$ cat src/rtl/phase_pkg.sv
// phase_pkg: phase bit indices, sequencer states and phase decode shared by the core
package phase_pkg;
    localparam int PH_F = 0;
    localparam int PH_R = 1;
    localparam int PH_X = 2;
    localparam int PH_M = 3;
    localparam int PH_W = 4;
    localparam int PH_N = 5;
    typedef enum logic [2:0] {S_IDLE, S_FWAIT, S_F, S_R, S_X, S_M, S_W} seq_state_t;
    function automatic logic [PH_N-1:0] phase_of(seq_state_t s);
        logic [PH_N-1:0] p;
        p = '0;
        case (s)
            S_F: p[PH_F] = 1'b1;
            S_R: p[PH_R] = 1'b1;
            S_X: p[PH_X] = 1'b1;
            S_M: p[PH_M] = 1'b1;
            S_W: p[PH_W] = 1'b1;
            default: p = '0;
        endcase
        return p;
    endfunction
endpackage

$ cat src/rtl/phase_seq_if.sv
// phase_seq_if: control inputs and phase/status outputs of the phase sequencer
interface phase_seq_if
    import phase_pkg::*;
#(
    parameter int ICNT_W = 32
);
    logic start;
    logic halt_req;
    logic mem_op;
    logic is_halt;
    logic mem_ack;
    logic [PH_N-1:0] phase;
    logic mem_req;
    logic running;
    logic [ICNT_W-1:0] icount;
    modport master(
        output start, halt_req, mem_op, is_halt, mem_ack,
        input phase, mem_req, running, icount
    );
    modport slave(
        input start, halt_req, mem_op, is_halt, mem_ack,
        output phase, mem_req, running, icount
    );
endinterface

$ cat src/rtl/phase_seq.sv
// phase_seq: five-phase one-hot sequencer with memory stalls, M skipping and run/halt control
module phase_seq
    import phase_pkg::*;
#(
    parameter bit SKIP_M = 1'b1,
    parameter int ICNT_W = 32
) (
    input logic clk,
    input logic rst,
    phase_seq_if.slave bus
);
    seq_state_t state_q, state_d;
    logic mop_q, mop_d;
    logic hlt_q, hlt_d;
    logic halt_pend_q, halt_pend_d;
    logic [ICNT_W-1:0] icount_q, icount_d;
    logic running;

    assign running = state_q != S_IDLE;

    always_comb begin
        state_d = state_q;
        mop_d = mop_q;
        hlt_d = hlt_q;
        icount_d = icount_q;
        case (state_q)
            S_IDLE:  state_d = bus.start ? S_FWAIT : S_IDLE;
            S_FWAIT: state_d = bus.mem_ack ? S_F : S_FWAIT;
            S_F:     state_d = S_R;
            S_R:     state_d = S_X;
            S_X: begin
                mop_d = bus.mem_op;
                hlt_d = bus.is_halt;
                state_d = (bus.mem_op || !SKIP_M) ? S_M : S_W;
            end
            // a non-memory M is a fixed single cycle, so ack only matters for data accesses
            S_M:     state_d = (!mop_q || bus.mem_ack) ? S_W : S_M;
            S_W: begin
                icount_d = icount_q + ICNT_W'(1);
                state_d = (hlt_q || halt_pend_q || bus.halt_req) ? S_IDLE : S_FWAIT;
            end
            default: state_d = S_IDLE;
        endcase
        halt_pend_d = (state_d == S_IDLE) ? 1'b0 : (halt_pend_q || (running && bus.halt_req));
    end

    always_ff @(posedge clk or posedge rst) begin
        if (rst) begin
            state_q <= S_IDLE;
            mop_q <= 1'b0;
            hlt_q <= 1'b0;
            halt_pend_q <= 1'b0;
            icount_q <= '0;
        end else begin
            state_q <= state_d;
            mop_q <= mop_d;
            hlt_q <= hlt_d;
            halt_pend_q <= halt_pend_d;
            icount_q <= icount_d;
        end
    end

    assign bus.phase = phase_of(state_q);
    assign bus.mem_req = (state_q == S_FWAIT) || (state_q == S_M && mop_q);
    assign bus.running = running;
    assign bus.icount = icount_q;
endmodule

$ cat src/flat_wrapper.sv
// flat-port wrapper written by rule: the top's interface ports become plain ports
module phase_seq_flat import phase_pkg::*;
#(
    parameter bit SKIP_M = 1'b1,
    parameter int ICNT_W = 32
)
  (clk, rst, bus_start, bus_halt_req, bus_mem_op, bus_is_halt, bus_mem_ack, bus_phase, bus_mem_req, bus_running, bus_icount);
  phase_seq_if #(.ICNT_W(ICNT_W)) bus_i ();
  input logic clk;
  input logic rst;
  input wire logic [$bits(bus_i.start)-1:0] bus_start;
  input wire logic [$bits(bus_i.halt_req)-1:0] bus_halt_req;
  input wire logic [$bits(bus_i.mem_op)-1:0] bus_mem_op;
  input wire logic [$bits(bus_i.is_halt)-1:0] bus_is_halt;
  input wire logic [$bits(bus_i.mem_ack)-1:0] bus_mem_ack;
  output wire logic [$bits(bus_i.phase)-1:0] bus_phase;
  output wire logic [$bits(bus_i.mem_req)-1:0] bus_mem_req;
  output wire logic [$bits(bus_i.running)-1:0] bus_running;
  output wire logic [$bits(bus_i.icount)-1:0] bus_icount;
  assign bus_i.start = bus_start;
  assign bus_i.halt_req = bus_halt_req;
  assign bus_i.mem_op = bus_mem_op;
  assign bus_i.is_halt = bus_is_halt;
  assign bus_i.mem_ack = bus_mem_ack;
  assign bus_phase = bus_i.phase;
  assign bus_mem_req = bus_i.mem_req;
  assign bus_running = bus_i.running;
  assign bus_icount = bus_i.icount;
  phase_seq #(.SKIP_M(SKIP_M), .ICNT_W(ICNT_W)) u_core (.clk(clk), .rst(rst), .bus(bus_i));
endmodule
$ cat config.mk
export PLATFORM = asap7
export DESIGN_NAME = phase_seq_flat
export DESIGN_NICKNAME = d
export VERILOG_FILES = /design/src/rtl/phase_pkg.sv /design/src/rtl/phase_seq_if.sv /design/src/rtl/phase_seq.sv /design/src/flat_wrapper.sv
export SDC_FILE = /design/constraint.sdc
export NUM_CORES = 1
export LEC_CHECK = 0
export ABC_AREA = 1
export BUFFER_PORTS_ARGS = -buffer_cell BUFx4_ASAP7_75t_R
export CAP_MARGIN = 20
export CORE_AREA = 1.5 1.5 16.7 9.4
export CORNER = WC
export CTS_CLUSTER_SIZE = 14
export DETAILED_ROUTE_END_ITERATION = 10
export DIE_AREA = 0 0 18.2 10.9
export HOLD_SLACK_MARGIN = 10.0
export PLACE_DENSITY = 0.51
export SYNTH_ARGS = -nofsm -noshare
export SYNTH_HDL_FRONTEND = slang
export SYNTH_SLANG_ARGS = --single-unit
$ cat constraint.sdc
# times in ps, capacitances in fF
create_clock -name clk -period 410 [get_ports clk]
set_clock_uncertainty 5 [all_clocks]
set_input_delay 82 -clock clk [delete_from_list [all_inputs] [get_ports clk]]
set_output_delay 82 -clock clk [all_outputs]
set_load 2 [all_outputs]
# Yosys cells after proc, flatten, opt, wreduce, memory -nomap -nowiden
# Cells that the tools add are included.
# W data, S select, Z words.
totals:
  wordCells: 35
  ff_bits: 38
  output_inout_bits: 39
  inputBits: 7
classes:
  eq_ne: 6
  add_sub_neg: 1
  n_mux: 12
  reduce_logical: 11
ops:
  columns: ["op", "n"]
  rows:
  - ["$add A32 B1 Y32 const B", 1]
  - ["$pmux W3 S7", 1]
  - ["$eq A3 B3 Y1 const B", 3]
  - ["$mux W1", 8]
  - ["$eq A3 B2 Y1 const B", 2]
  - ["$logic_not A3 Y1", 2]
  - ["$mux W2", 3]
  - ["$logic_or A1 B1 Y1", 5]
  - ["$eq A3 B1 Y1 const B", 1]
  - ["$reduce_bool A3 Y1", 1]
  - ["$logic_and A1 B1 Y1", 2]
  - ["$logic_not A1 Y1", 1]

# Depth between registers and ports, before layout
# Gate-level depths: netlist (run 1).
logic_depth:
  word_depth: 6
  depth_mapped: 8
  ltp_nobuf: 8

# Worst setup path before layout (run 1)
# Ideal clock, no wire load.
synth_timing:
  path_type: "reg2reg"
  start: "register u_core.state_q[0]"
  end: "register u_core.icount_q[30], in the netlist u_core.bus.icount[30]"
  synth_period_minus_slack_ps: 415.8
  path_stages_with_launch: 7
  path_buffers: 0
  arrival_ps: 376.4
  setup_ps: 34.4
  slack_ps: -5.8
  required_ps: 370.6
  cell_sequence: "DFFASRHQNx1 > NAND3x2 > INVx8 > AND3x2 > NAND3x1 > NOR2x1 > XOR2x2"
synth_between:
  elab_chain_cells: 1
synth_rtl:
  columns: ["element", "line_no", "rtl"]
  rows:
  - ["start, declared", "phase_seq.sv:12", "seq_state_t state_q, state_d;"]
  - ["start signal, assigned", "phase_seq.sv:55", "state_q <= state_d;"]
  - ["$eq A3 B3 Y1", "phase_seq.sv:26", "case (state_q)"]
  - ["end signal, assigned", "phase_seq.sv:59", "icount_q <= icount_d;"]
  - ["end, declared", "phase_seq.sv:16", "logic [ICNT_W-1:0] icount_q, icount_d;"]
# No other way between the ends.
# A chain may end at the register's enable or synchronous reset.

# Worst setup path after layout (run 1)
layout_timing:
  start: "register u_core.state_q[1]"
  end: "output bus_phase[2]"
layout_between:
  elab_chain_cells: 2
layout_rtl:
  columns: ["element", "line_no", "rtl"]
  rows:
  - ["$eq A3 B3 Y1", "phase_pkg.sv:13", "case (s)"]
  - ["$mux W1", "phase_pkg.sv:13", null]
  - ["end, declared", "flat_wrapper.sv:16", "output wire logic [$bits(bus_i.phase)-1:0] bus_phase;"]
# No other way between the ends.

==> flow_summary.json, run 1 <==
{
  "worst_ir_drop_vdd_mv": 1.642,
  "synth_top_cell_by_area": "DFFASRHQNx1",
  "antenna_cells": 0,
  "critPathRequiredTime_ps": 323,
  "cts_sinks": 38,
  "synth_seq_cells": 38,
  "numCtsBuffers": 5,
  "initial_utilization_pct": 29.68,
  "grt_overflow": 0,
  "violations": "negative setup slack",
  "cts_buffer_depth": 2,
  "synth_top_flop_cell": "DFFASRHQNx1",
  "async_flop_share_pct": 100.0,
  "syn_area_um2": 34.04,
  "dieHeight_um": 10.90,
  "r2r_slack_ps": -3,
  "fill_cells": 590,
  "wl_um": 678,
  "cp_slowest_cell": "DFFASRHQNx1",
  "p_leak_nw": 586.3,
  "syn_inst": 238,
  "status": "finished, violations left",
  "place_congestion": 0.5332,
  "synth.top_cell.area_share_pct": 42.31,
  "core-area_um2": 114.7,
  "cp-start-kind": "register",
  "finish.net_count": 368,
  "worstMarginPinSlew_ps": 262.7,
  "grt_max_degree": 39,
  "fin_crit_sh_pct": 102.6,
  "area_growth_pct": 35.55,
  "grt_pass1_wl_um": 1088,
  "power_density_mw_per_mm2": 5546,
  "dp_hpwl_um": 541.5,
  "setup_ws_ps": -10.58,
  "hold_path.class": "primary input to register",
  "worstPathArrival_ps": 334,
  "stdcell_area_um2": 46.15,
  "yosys.cell_types.count": 33,
  "cp_max_fo": 5,
  "dr_total_vias": 2309,
  "first_iter_violations": 27,
  "endpoint_kind": "output pin",
  "yosys-top-cells-count": "44 x INVx1, 38 x DFFASRHQNx1, 34 x NOR2x1",
  "place_ws_ps": 9.979,
  "rows": 28,
  "grt_setup_unrepaired": "true",
  "slew_headroom_pct": 17.92,
  "ys_seq_area_share_pct": 42.31,
  "crit_top_cell": "BUFx6f",
  "htreeDepth": 2,
  "place_area_um2": 43.07,
  "antenna_left": 0,
  "final_max_slew_viol_count": 0,
  "postCtsHoldBufs": 0,
  "slowest_delay_ps": 102,
  "critPathKind": "register to output pin",
  "critPathTopFamily": "flip-flops",
  "post_drt_wl_per_cell_um": 1.626,
  "grtUsageTotal_pct": 4.312,
  "ioPinCount": 46,
  "portBuffers": 45,
  "cp_num_buf_inv": 4,
  "period_needed_ps": 420.6,
  "cts_tree": "built",
  "vias_per_cell": 5.537,
  "yosys.cell_count.top_type": "INVx1",
  "drc_errors": 0,
  "insertion_delay_ps": 81,
  "die_w_um": 18.20,
  "setup_viol": 7,
  "maxCapViolations": 0,
  "timing.hold.ws_ps": 36.16,
  "die_area_um2": 198.4,
  "clk_pin_slew_worst_paths_ps": 32,
  "synthTopCellsByArea": "DFFASRHQNx1 42%, XOR2x2 12%, NOR2x1 8.7%, INVx1 5.7%, NAND2x1 5.7%",
  "worstPathCellList": "INVx3, BUFx6f, OR3x1, INVx2, BUFx6f",
  "synth_warnings": 1,
  "drive_gt1_share_pct": 43.49,
  "grt_pass1_vias": 2236,
  "drt_pass1_iterations": 2,
  "fmax_mhz": 2378,
  "syn_avg_cell_area_um2": 0.1430,
  "finalHoldViolations": 0,
  "root_buffer": "BUFx4"
}
==> cell usage in the layout (no fill, tap or decap), types with 2 or more instances in the layout <==
master,n
BUFx4f,5
BUFx4,43
AND2x4,2
NOR3x1,4
BUFx2,25
NAND2x2,6
BUFx6f,6
AOI21x1,3
NOR2x2,3
AO21x1,6
AND3x2,2
NOR3x2,2
DFFASRHQNx1,38
INVx1,42
AND3x1,12
AND2x2,7
XOR2x2,26
NOR2x1,32
INVx2,5
BUFx3,9
NAND2x1,19
TIEHIx1,38
OA21x2,5
NAND3x2,3
NAND3x1,4
AND4x1,2
==> cell type report <==
| cell class | instances | area, um^2 | share of cell area, % |
|---|---|---|---|
| multi-input cells | 147 | 17.55 | 38.04 |
| repair buffers | 81 | 7.800 | 16.90 |
| well taps | 56 | 1.633 | 3.539 |
| clock buffers | 7 | 0.6561 | 1.422 |
| flip-flops and latches | 38 | 14.41 | 31.22 |
| tie cells | 38 | 1.662 | 3.602 |
| inverters | 50 | 2.435 | 5.276 |
==> power breakdown <==
part	leakage (nW)	total (mW)	switching [mW]	internal, mW
Combinational	504	0.131	0.0647	0.0657
Clock	10.1	0.0478	0.0268	0.0210
Sequential	72.4	0.0772	0.00650	0.0706
Total	586	0.256	0.0981	0.157
==> metrics by stage <==
stage	utilization, %	TNS, ps	total power, mW	cells
finish	40.23	-26.26	0.2559	417
global route	40.23	-195.5	0.2675	417
CTS	38.96	-57.87	0.2479	406
detailed placement	37.54	0	0.1831	392
global placement	37.54	0	0.1822	392
floorplan	-	-5.834	0.1526	275
==> routing by layer <==
metal | global-route usage, % | vias up | wire length [um]
M6 | 0 | 0 | 0
M7 | 0 | - | 0
M3 | 8.853 | 80 | 341
M1 | - | 922 | -
M4 | 1.933 | 37 | 41
M2 | 8.859 | 1270 | 272
M5 | 1.264 | 0 | 22
==> worst register-to-register path: cells and delay by family (launching register included) <==
kind	cells	stage delay [ps]
DFF	1	102
xor gates and xnor gates	1	53
buffers and inverters	3	95
and+or+nand+nor	4	132
==> sequential cells by signal (all words and copies together), names as in the netlist <==
signal,flops
u_core.mop_q,1
u_core.halt_pend_q,1
u_core.state_q,3
u_core.hlt_q,1
u_core.bus.icount,32
==> kinds of logic after synthesis <==
group	Yosys count	synth area share, %
compound gates	18	5.482
flops	38	42.31
simple gates	103	32.38
buf+inv	52	7.452
other cells	1	0.1285
xor+xnor	26	12.25
==> path summary, 6_finish.rpt <==
path	start	end	cells after the start
setup / recovery	u_core.state_q[1]$_DFF_PP0_	bus_phase[2]	5
hold / removal	bus_is_halt	u_core.hlt_q$_DFFE_PP0P_	2
setup reg to reg	u_core.state_q[1]$_DFF_PP0_	u_core.bus.icount[29]$_DFFE_PP0P_	8
hold reg to reg	u_core.halt_pend_q$_DFF_PP0_	u_core.halt_pend_q$_DFF_PP0_	2
max in group asynchronous	rst	u_core.bus.icount[25]$_DFFE_PP0P_	2
min in group asynchronous	rst	u_core.mop_q$_DFFE_PP0P_	2
==> what timing repair did <==
action                                  in CTS  in global routing
endpoints found under the hold margin        0                  0
gates resized for setup                     18                 19
endpoints found under the setup margin       7                 15
setup buffers                                8                 11
pin swaps                                    4                  8
Note: power is estimated with default switching activity, not from simulation.
==> inputs of run 2 (changes only) <==
--- a/config.mk
+++ b/config.mk
@@ -8,13 +8,13 @@
 export ABC_AREA = 1
 export BUFFER_PORTS_ARGS = -buffer_cell BUFx4_ASAP7_75t_R
 export CAP_MARGIN = 20
-export CORE_AREA = 1.5 1.5 16.7 9.4
+export CORE_AREA = 1.5 1.5 14.2 8.1
 export CORNER = WC
 export CTS_CLUSTER_SIZE = 14
 export DETAILED_ROUTE_END_ITERATION = 10
-export DIE_AREA = 0 0 18.2 10.9
+export DIE_AREA = 0 0 15.7 9.6
 export HOLD_SLACK_MARGIN = 10.0
-export PLACE_DENSITY = 0.51
+export PLACE_DENSITY = 0.67
 export SYNTH_ARGS = -nofsm -noshare
 export SYNTH_HDL_FRONTEND = slang
 export SYNTH_SLANG_ARGS = --single-unit
==> run 2 against run 1 <==
  * The flow still finishes with violations (negative setup slack)
  * Global-route usage is 1.4 points higher
  * Critical path depth stayed put
  * Sequential cell count stayed put
  * Critical endpoint unchanged
  * Sequential share of layout area is 0.22 points higher
  * Wire length is 0.29% higher
==> flow_summary.json, run 2 (same netlist as run 1, synthesis figures left out) <==
{
  "fmax_mhz": 2393,
  "drt_pass1_iterations": 3,
  "crit_end": "bus_phase[2]",
  "place_area_um2": 42.54,
  "dp_hpwl_um": 520.8,
  "hold_path.class": "primary input to register",
  "setup.worst_path.start": "u_core.state_q[1]$_DFF_PP0_",
  "die_w_um": 15.70,
  "final_cell_mix": "46 x BUFx4, 42 x INVx1, 38 x DFFASRHQNx1, 38 x TIEHIx1, 34 x NOR2x1",
  "dp_cells": 380,
  "grt_max_degree": 39,
  "r2r_end": "u_core.bus.icount[29]$_DFFE_PP0P_",
  "critPathKind": "register to output pin",
  "htreeDepth": 2,
  "endpoint_kind": "output pin",
  "maxCapViolations": 0,
  "status": "finished, violations left",
  "setup_ws_ps": -7.812,
  "finish.net_count": 366,
  "grt_overflow": 0,
  "largest_reg_flops": 32,
  "tns_ps": -33.39,
  "worstPathArrival_ps": 331,
  "first_iter_violations": 32,
  "cts_buffer_depth": 2,
  "stdcell_count": 408,
  "cp_max_fo": 4,
  "dr_total_vias": 2375,
  "violations": "negative setup slack",
  "clk_pin_slew_worst_paths_ps": 34,
  "core-area_um2": 81.88,
  "insertion_delay_ps": 81,
  "drive_gt1_share_pct": 42.22,
  "grt_pass1_wl_um": 1076,
  "ioPinCount": 46,
  "antenna_cells": 0,
  "power_density_mw_per_mm2": 5786,
  "post_drt_wl_per_cell_um": 1.667,
  "dieHeight_um": 9.600,
  "antenna_left": 0,
  "area_growth_pct": 34.60,
  "numCtsBuffers": 5,
  "initial_utilization_pct": 41.58,
  "wl_um": 680,
  "cts_sinks": 38,
  "stdcell_area_um2": 45.82,
  "worst_ir_drop_vdd_mv": 1.957,
  "fin_crit_sh_pct": 101.9,
  "place_congestion": 0.5207,
  "fin_total_pwr_uw": 265.2,
  "fill_cells": 451,
  "portBuffers": 45,
  "final_max_slew_viol_count": 0,
  "grtUsageTotal_pct": 5.668,
  "cts_tree": "built",
  "cp-start-kind": "register",
  "vias_per_cell": 5.821,
  "rows": 24,
  "worstMarginPinSlew_ps": 263.5,
  "r2r_slack_ps": -3,
  "postCtsHoldBufs": 0,
  "period_needed_ps": 417.8,
  "grt_setup_unrepaired": "true",
  "slew_headroom_pct": 17.65,
  "die_area_um2": 150.7,
  "setup_viol": 9,
  "root_buffer": "BUFx4",
  "final_core_util_pct": 55.97,
  "grt_pass1_vias": 2112,
  "drc_errors": 0,
  "reg2regPathDepth": 8,
  "final_common_cell": "BUFx4",
  "finalHoldViolations": 0,
  "critPathRequiredTime_ps": 323,
  "timing.rr.start": "u_core.state_q[1]$_DFF_PP0_",
  "p_leak_nw": 586.5
}
[run 2: cell type report]
type                    instances  area, um^2  area share, %
clock buffers                   8      0.9623          2.100
multi-input cells             147       17.36          37.89
tie cells                      38       1.662          3.627
repair buffers                 79       7.596          16.58
well taps                      48       1.400          3.054
flip-flops and latches         38       14.41          31.43
inverters                      50       2.435          5.313
[run 2: worst min path at each step]
stage	startpoint	endpoint	cells after the start
2_1_floorplan	u_core.bus.icount[5]$_DFFE_PP0P_	u_core.bus.icount[5]$_DFFE_PP0P_	1
3_3_place_gp	u_core.halt_pend_q$_DFF_PP0_	u_core.halt_pend_q$_DFF_PP0_	2
3_5_place_dp	u_core.halt_pend_q$_DFF_PP0_	u_core.halt_pend_q$_DFF_PP0_	2
4_1_cts	bus_is_halt	u_core.hlt_q$_DFFE_PP0P_	2
5_1_grt	bus_is_halt	u_core.hlt_q$_DFFE_PP0P_	2
6_report	bus_is_halt	u_core.hlt_q$_DFFE_PP0P_	2
[run 2: through the flow]
step	hold slack, ps	setup WS [ps]
final	33.84	-7.812
after global routing	31.58	-18.54
after CTS	34.21	-8.206
after detailed placement	95.96	9.764
after global placement	95.81	9.180
after floorplan	82.73	-2.492
[run 2: critical path, stage by stage, from the launching register on]
cell and delay, ps:
DFFASRHQNx1 105, INVx3 19, BUFx6f 29, OR3x1 53, INVx2 18, BUFx6f 26
[run 2: where the power goes]
group,switching (mW),leakage [nW],internal [mW]
sequential,0.00666,72.4,0.0706
combinational,0.0617,497,0.0640
clock,0.0282,16.7,0.0334
[run 2: timing repair]
item	4_1_cts	5_1_grt
pin swaps	4	5
setup buffers	14	6
setup endpoints to repair	7	18
gates resized for setup	15	13
[run 2: per-layer routing]
layer | wire [um] | GRT usage [%] | up-vias
M2 | 311 | 14.93 | 1287
M7 | 0 | 0 | -
M6 | 0 | 0 | 0
M4 | 67 | 2.403 | 31
M1 | - | - | 919
M3 | 276 | 9.004 | 138
M5 | 23 | 1.458 | 0
==> inputs of run 3 (changes only) <==
--- a/config.mk
+++ b/config.mk
@@ -8,13 +8,14 @@
 export ABC_AREA = 1
 export BUFFER_PORTS_ARGS = -buffer_cell BUFx4_ASAP7_75t_R
 export CAP_MARGIN = 20
-export CORE_AREA = 1.5 1.5 14.2 8.1
+export CORE_AREA = 1.5 1.5 17 9.5
 export CORNER = WC
 export CTS_CLUSTER_SIZE = 14
 export DETAILED_ROUTE_END_ITERATION = 10
-export DIE_AREA = 0 0 15.7 9.6
+export DIE_AREA = 0 0 18.5 11
 export HOLD_SLACK_MARGIN = 10.0
-export PLACE_DENSITY = 0.67
+export PLACE_DENSITY = 0.5
+export REMOVE_ABC_BUFFERS = 1
 export SYNTH_ARGS = -nofsm -noshare
 export SYNTH_HDL_FRONTEND = slang
 export SYNTH_SLANG_ARGS = --single-unit
==> run 3 against run 2 <==
  * The run still ends with negative setup slack unresolved
  * Setup slack worse by 2.0 ps
  * Highest routed layer unchanged
  * Final cell count rose by 2.0%
  * Clock power down 18%
  * Via count down 0.46%
  * Die area up 35%
  * Count of clock-buffer cells in the layout is 2 lower
  * Critical path depth did not move
  * Global-route usage down 1.1 points
==> flow_summary.json, run 3 (same netlist as run 1, synthesis figures left out) <==
{
  "status": "finished, violations left",
  "violations": "negative setup slack",
  "grt_overflow": 0,
  "antenna_cells": 0,
  "portBuffers": 45,
  "internal_power_uw": 161.1,
  "critPathRequiredTime_ps": 323,
  "antenna_left": 0,
  "clk_pin_slew_worst_paths_ps": 32,
  "r2r_slack_ps": 5,
  "cp_slowest_cell": "DFFASRHQNx1",
  "dp_hpwl_um": 584.8,
  "min_from": "bus_is_halt",
  "m4_length_um": 44,
  "core-area_um2": 120.9,
  "combPwrFrac_pct": 51.1,
  "finalHoldViolations": 0,
  "drc_errors": 0,
  "final_common_cell": "BUFx4",
  "grt_pass1_wl_um": 1173,
  "timing.rr.start": "u_core.state_q[1]$_DFF_PP0_",
  "power_density_mw_per_mm2": 5656,
  "insertion_delay_ps": 80,
  "grt_setup_unrepaired": "true",
  "route.m3.wl_um": 300,
  "maxCapViolations": 0,
  "initial_utilization_pct": 28.15,
  "worst_ir_drop_vdd_mv": 1.582,
  "timing.hold.ws_ps": 38.18,
  "period_needed_ps": 419.8,
  "critPathTopFamily": "flip-flops",
  "first_iter_violations": 27,
  "dieHeight_um": 11,
  "clock_power_share_pct": 19.3,
  "grtUsageTotal_pct": 4.558,
  "cts_tree": "built",
  "worstMarginPinSlew_ps": 265.0,
  "final_max_slew_viol_count": 0,
  "setup_ws_ps": -9.842,
  "p_sw_uw": 100.0,
  "endpoint_kind": "output pin",
  "critPathKind": "register to output pin",
  "rows": 29,
  "final_core_util_pct": 38.27,
  "setup_viol": 2,
  "cts_buffer_depth": 2,
  "power_switching_share_pct": 38.21,
  "die_w_um": 18.50,
  "root_buffer": "BUFx4",
  "finish.net_count": 366,
  "cp_num_buf_inv": 4,
  "slowest_delay_ps": 102,
  "hold_path.class": "primary input to register",
  "final_cell_mix": "43 x BUFx4, 42 x INVx1, 38 x DFFASRHQNx1, 38 x TIEHIx1, 32 x NOR2x1",
  "place_congestion": 0.5494,
  "p_leak_nw": 599.1,
  "seq_power_share_pct": 29.6,
  "fin_crit_sh_pct": 102.4,
  "setup.worst_path.start": "u_core.state_q[1]$_DFF_PP0_",
  "worstPathCellList": "INVx3, BUFx6f, OR3x1, INVx2, BUFx6f",
  "grt_pass1_vias": 2213,
  "r2r_end": "u_core.bus.icount[29]$_DFFE_PP0P_",
  "wl_um": 742,
  "ioPinCount": 46,
  "holdPathStages": 2,
  "fin_total_pwr_uw": 261.8,
  "numCtsBuffers": 5,
  "reg2regPathDepth": 8,
  "drive_gt1_share_pct": 42.46,
  "largest_reg_flops": 32,
  "dr_total_vias": 2364,
  "hold_path_end": "u_core.hlt_q$_DFFE_PP0P_",
  "vias_per_cell": 5.683,
  "area_growth_pct": 35.93,
  "wl_m2_um": 370,
  "fmax_mhz": 2382,
  "crit_top_cell": "BUFx6f",
  "cp_max_fo": 5,
  "fill_cells": 610,
  "grt_max_degree": 39,
  "htreeDepth": 2,
  "worstPathArrival_ps": 333,
  "cp-start-kind": "register",
  "drt_pass1_iterations": 2,
  "path_depth": 5,
  "slew_headroom_pct": 17.20,
  "cts_sinks": 38,
  "post_drt_wl_per_cell_um": 1.784,
  "die_area_um2": 203.5
}
## run 3: cell types whose count changed in the layout (fill, tap and decap cells not counted), sizes merged
cell	delta
BUF	-2
## run 3: per-stage QoR
stage	cell area, um^2	setup slack (ps)	setup TNS (ps)	std cells
6_report	46.28	-9.842	-9.937	416
2_1_floorplan	35.52	-5.833	-24.95	273
3_3_place_gp	42.91	-0.8489	-1.322	391
5_1_grt	46.28	-22.47	-88.48	416
3_5_place_dp	42.91	-2.779	-5.542	391
4_1_cts	44.91	-17.15	-52.70	407
## run 3: worst register-to-register path: stages, from the launching register on
cell and delay, ps:
DFFASRHQNx1 102, INVx3 21, BUFx6f 29, NAND3x2 37
BUFx6f 43, NOR3x2 23, NAND3x2 37, NOR3x1 30
XOR2x2 54
## run 3: power groups by stage
stage          registers, mW  clock network (mW)  logic (mW)
3_5_place_dp          0.0800                   0       0.104
2_1_floorplan         0.0831                   0      0.0668
4_1_cts               0.0779              0.0515       0.122
5_1_grt               0.0782              0.0545       0.141
6_report              0.0774              0.0505       0.134
3_3_place_gp          0.0803                   0       0.104
## run 3: timing repair
item,4_1_cts,5_1_grt
setup buffers,10,9
endpoints found under the hold margin,0,0
hold buffers,0,0
pin swaps,5,13
gates resized for setup,18,18
endpoints found under the setup margin,11,17
## run 3: cell type report
type | count | area, um^2 | share of cell area (%)
multi-input combinational | 147 | 17.42 | 37.65
tie | 38 | 1.662 | 3.592
timing repair buffer | 79 | 7.961 | 17.20
clock buffer | 6 | 0.6853 | 1.481
sequential | 38 | 14.41 | 31.13
tap | 58 | 1.691 | 3.655
inverter | 50 | 2.449 | 5.293
## run 3: worst max-delay path by stage
stage                                        endpoint  slack [ps]
global placement    u_core.bus.icount[27]$_DFFE_PP0P_        -0.8
detailed placement  u_core.bus.icount[27]$_DFFE_PP0P_          -3
CTS                                      bus_phase[2]         -17
finish                                   bus_phase[2]         -10
floorplan           u_core.bus.icount[30]$_DFFE_PP0P_          -6
global route                             bus_phase[2]         -22
## run 3: routing by layer
metal / share of wire [%] / track usage (%) / up-vias
M2: 50 / 12.14 / 1285
M7: 0 / 0 / -
M5: 3.5 / 1.467 / 0
M4: 5.9 / 1.524 / 40
M6: 0 / 0 / 0
M3: 40 / 7.289 / 121
M1: - / - / 918
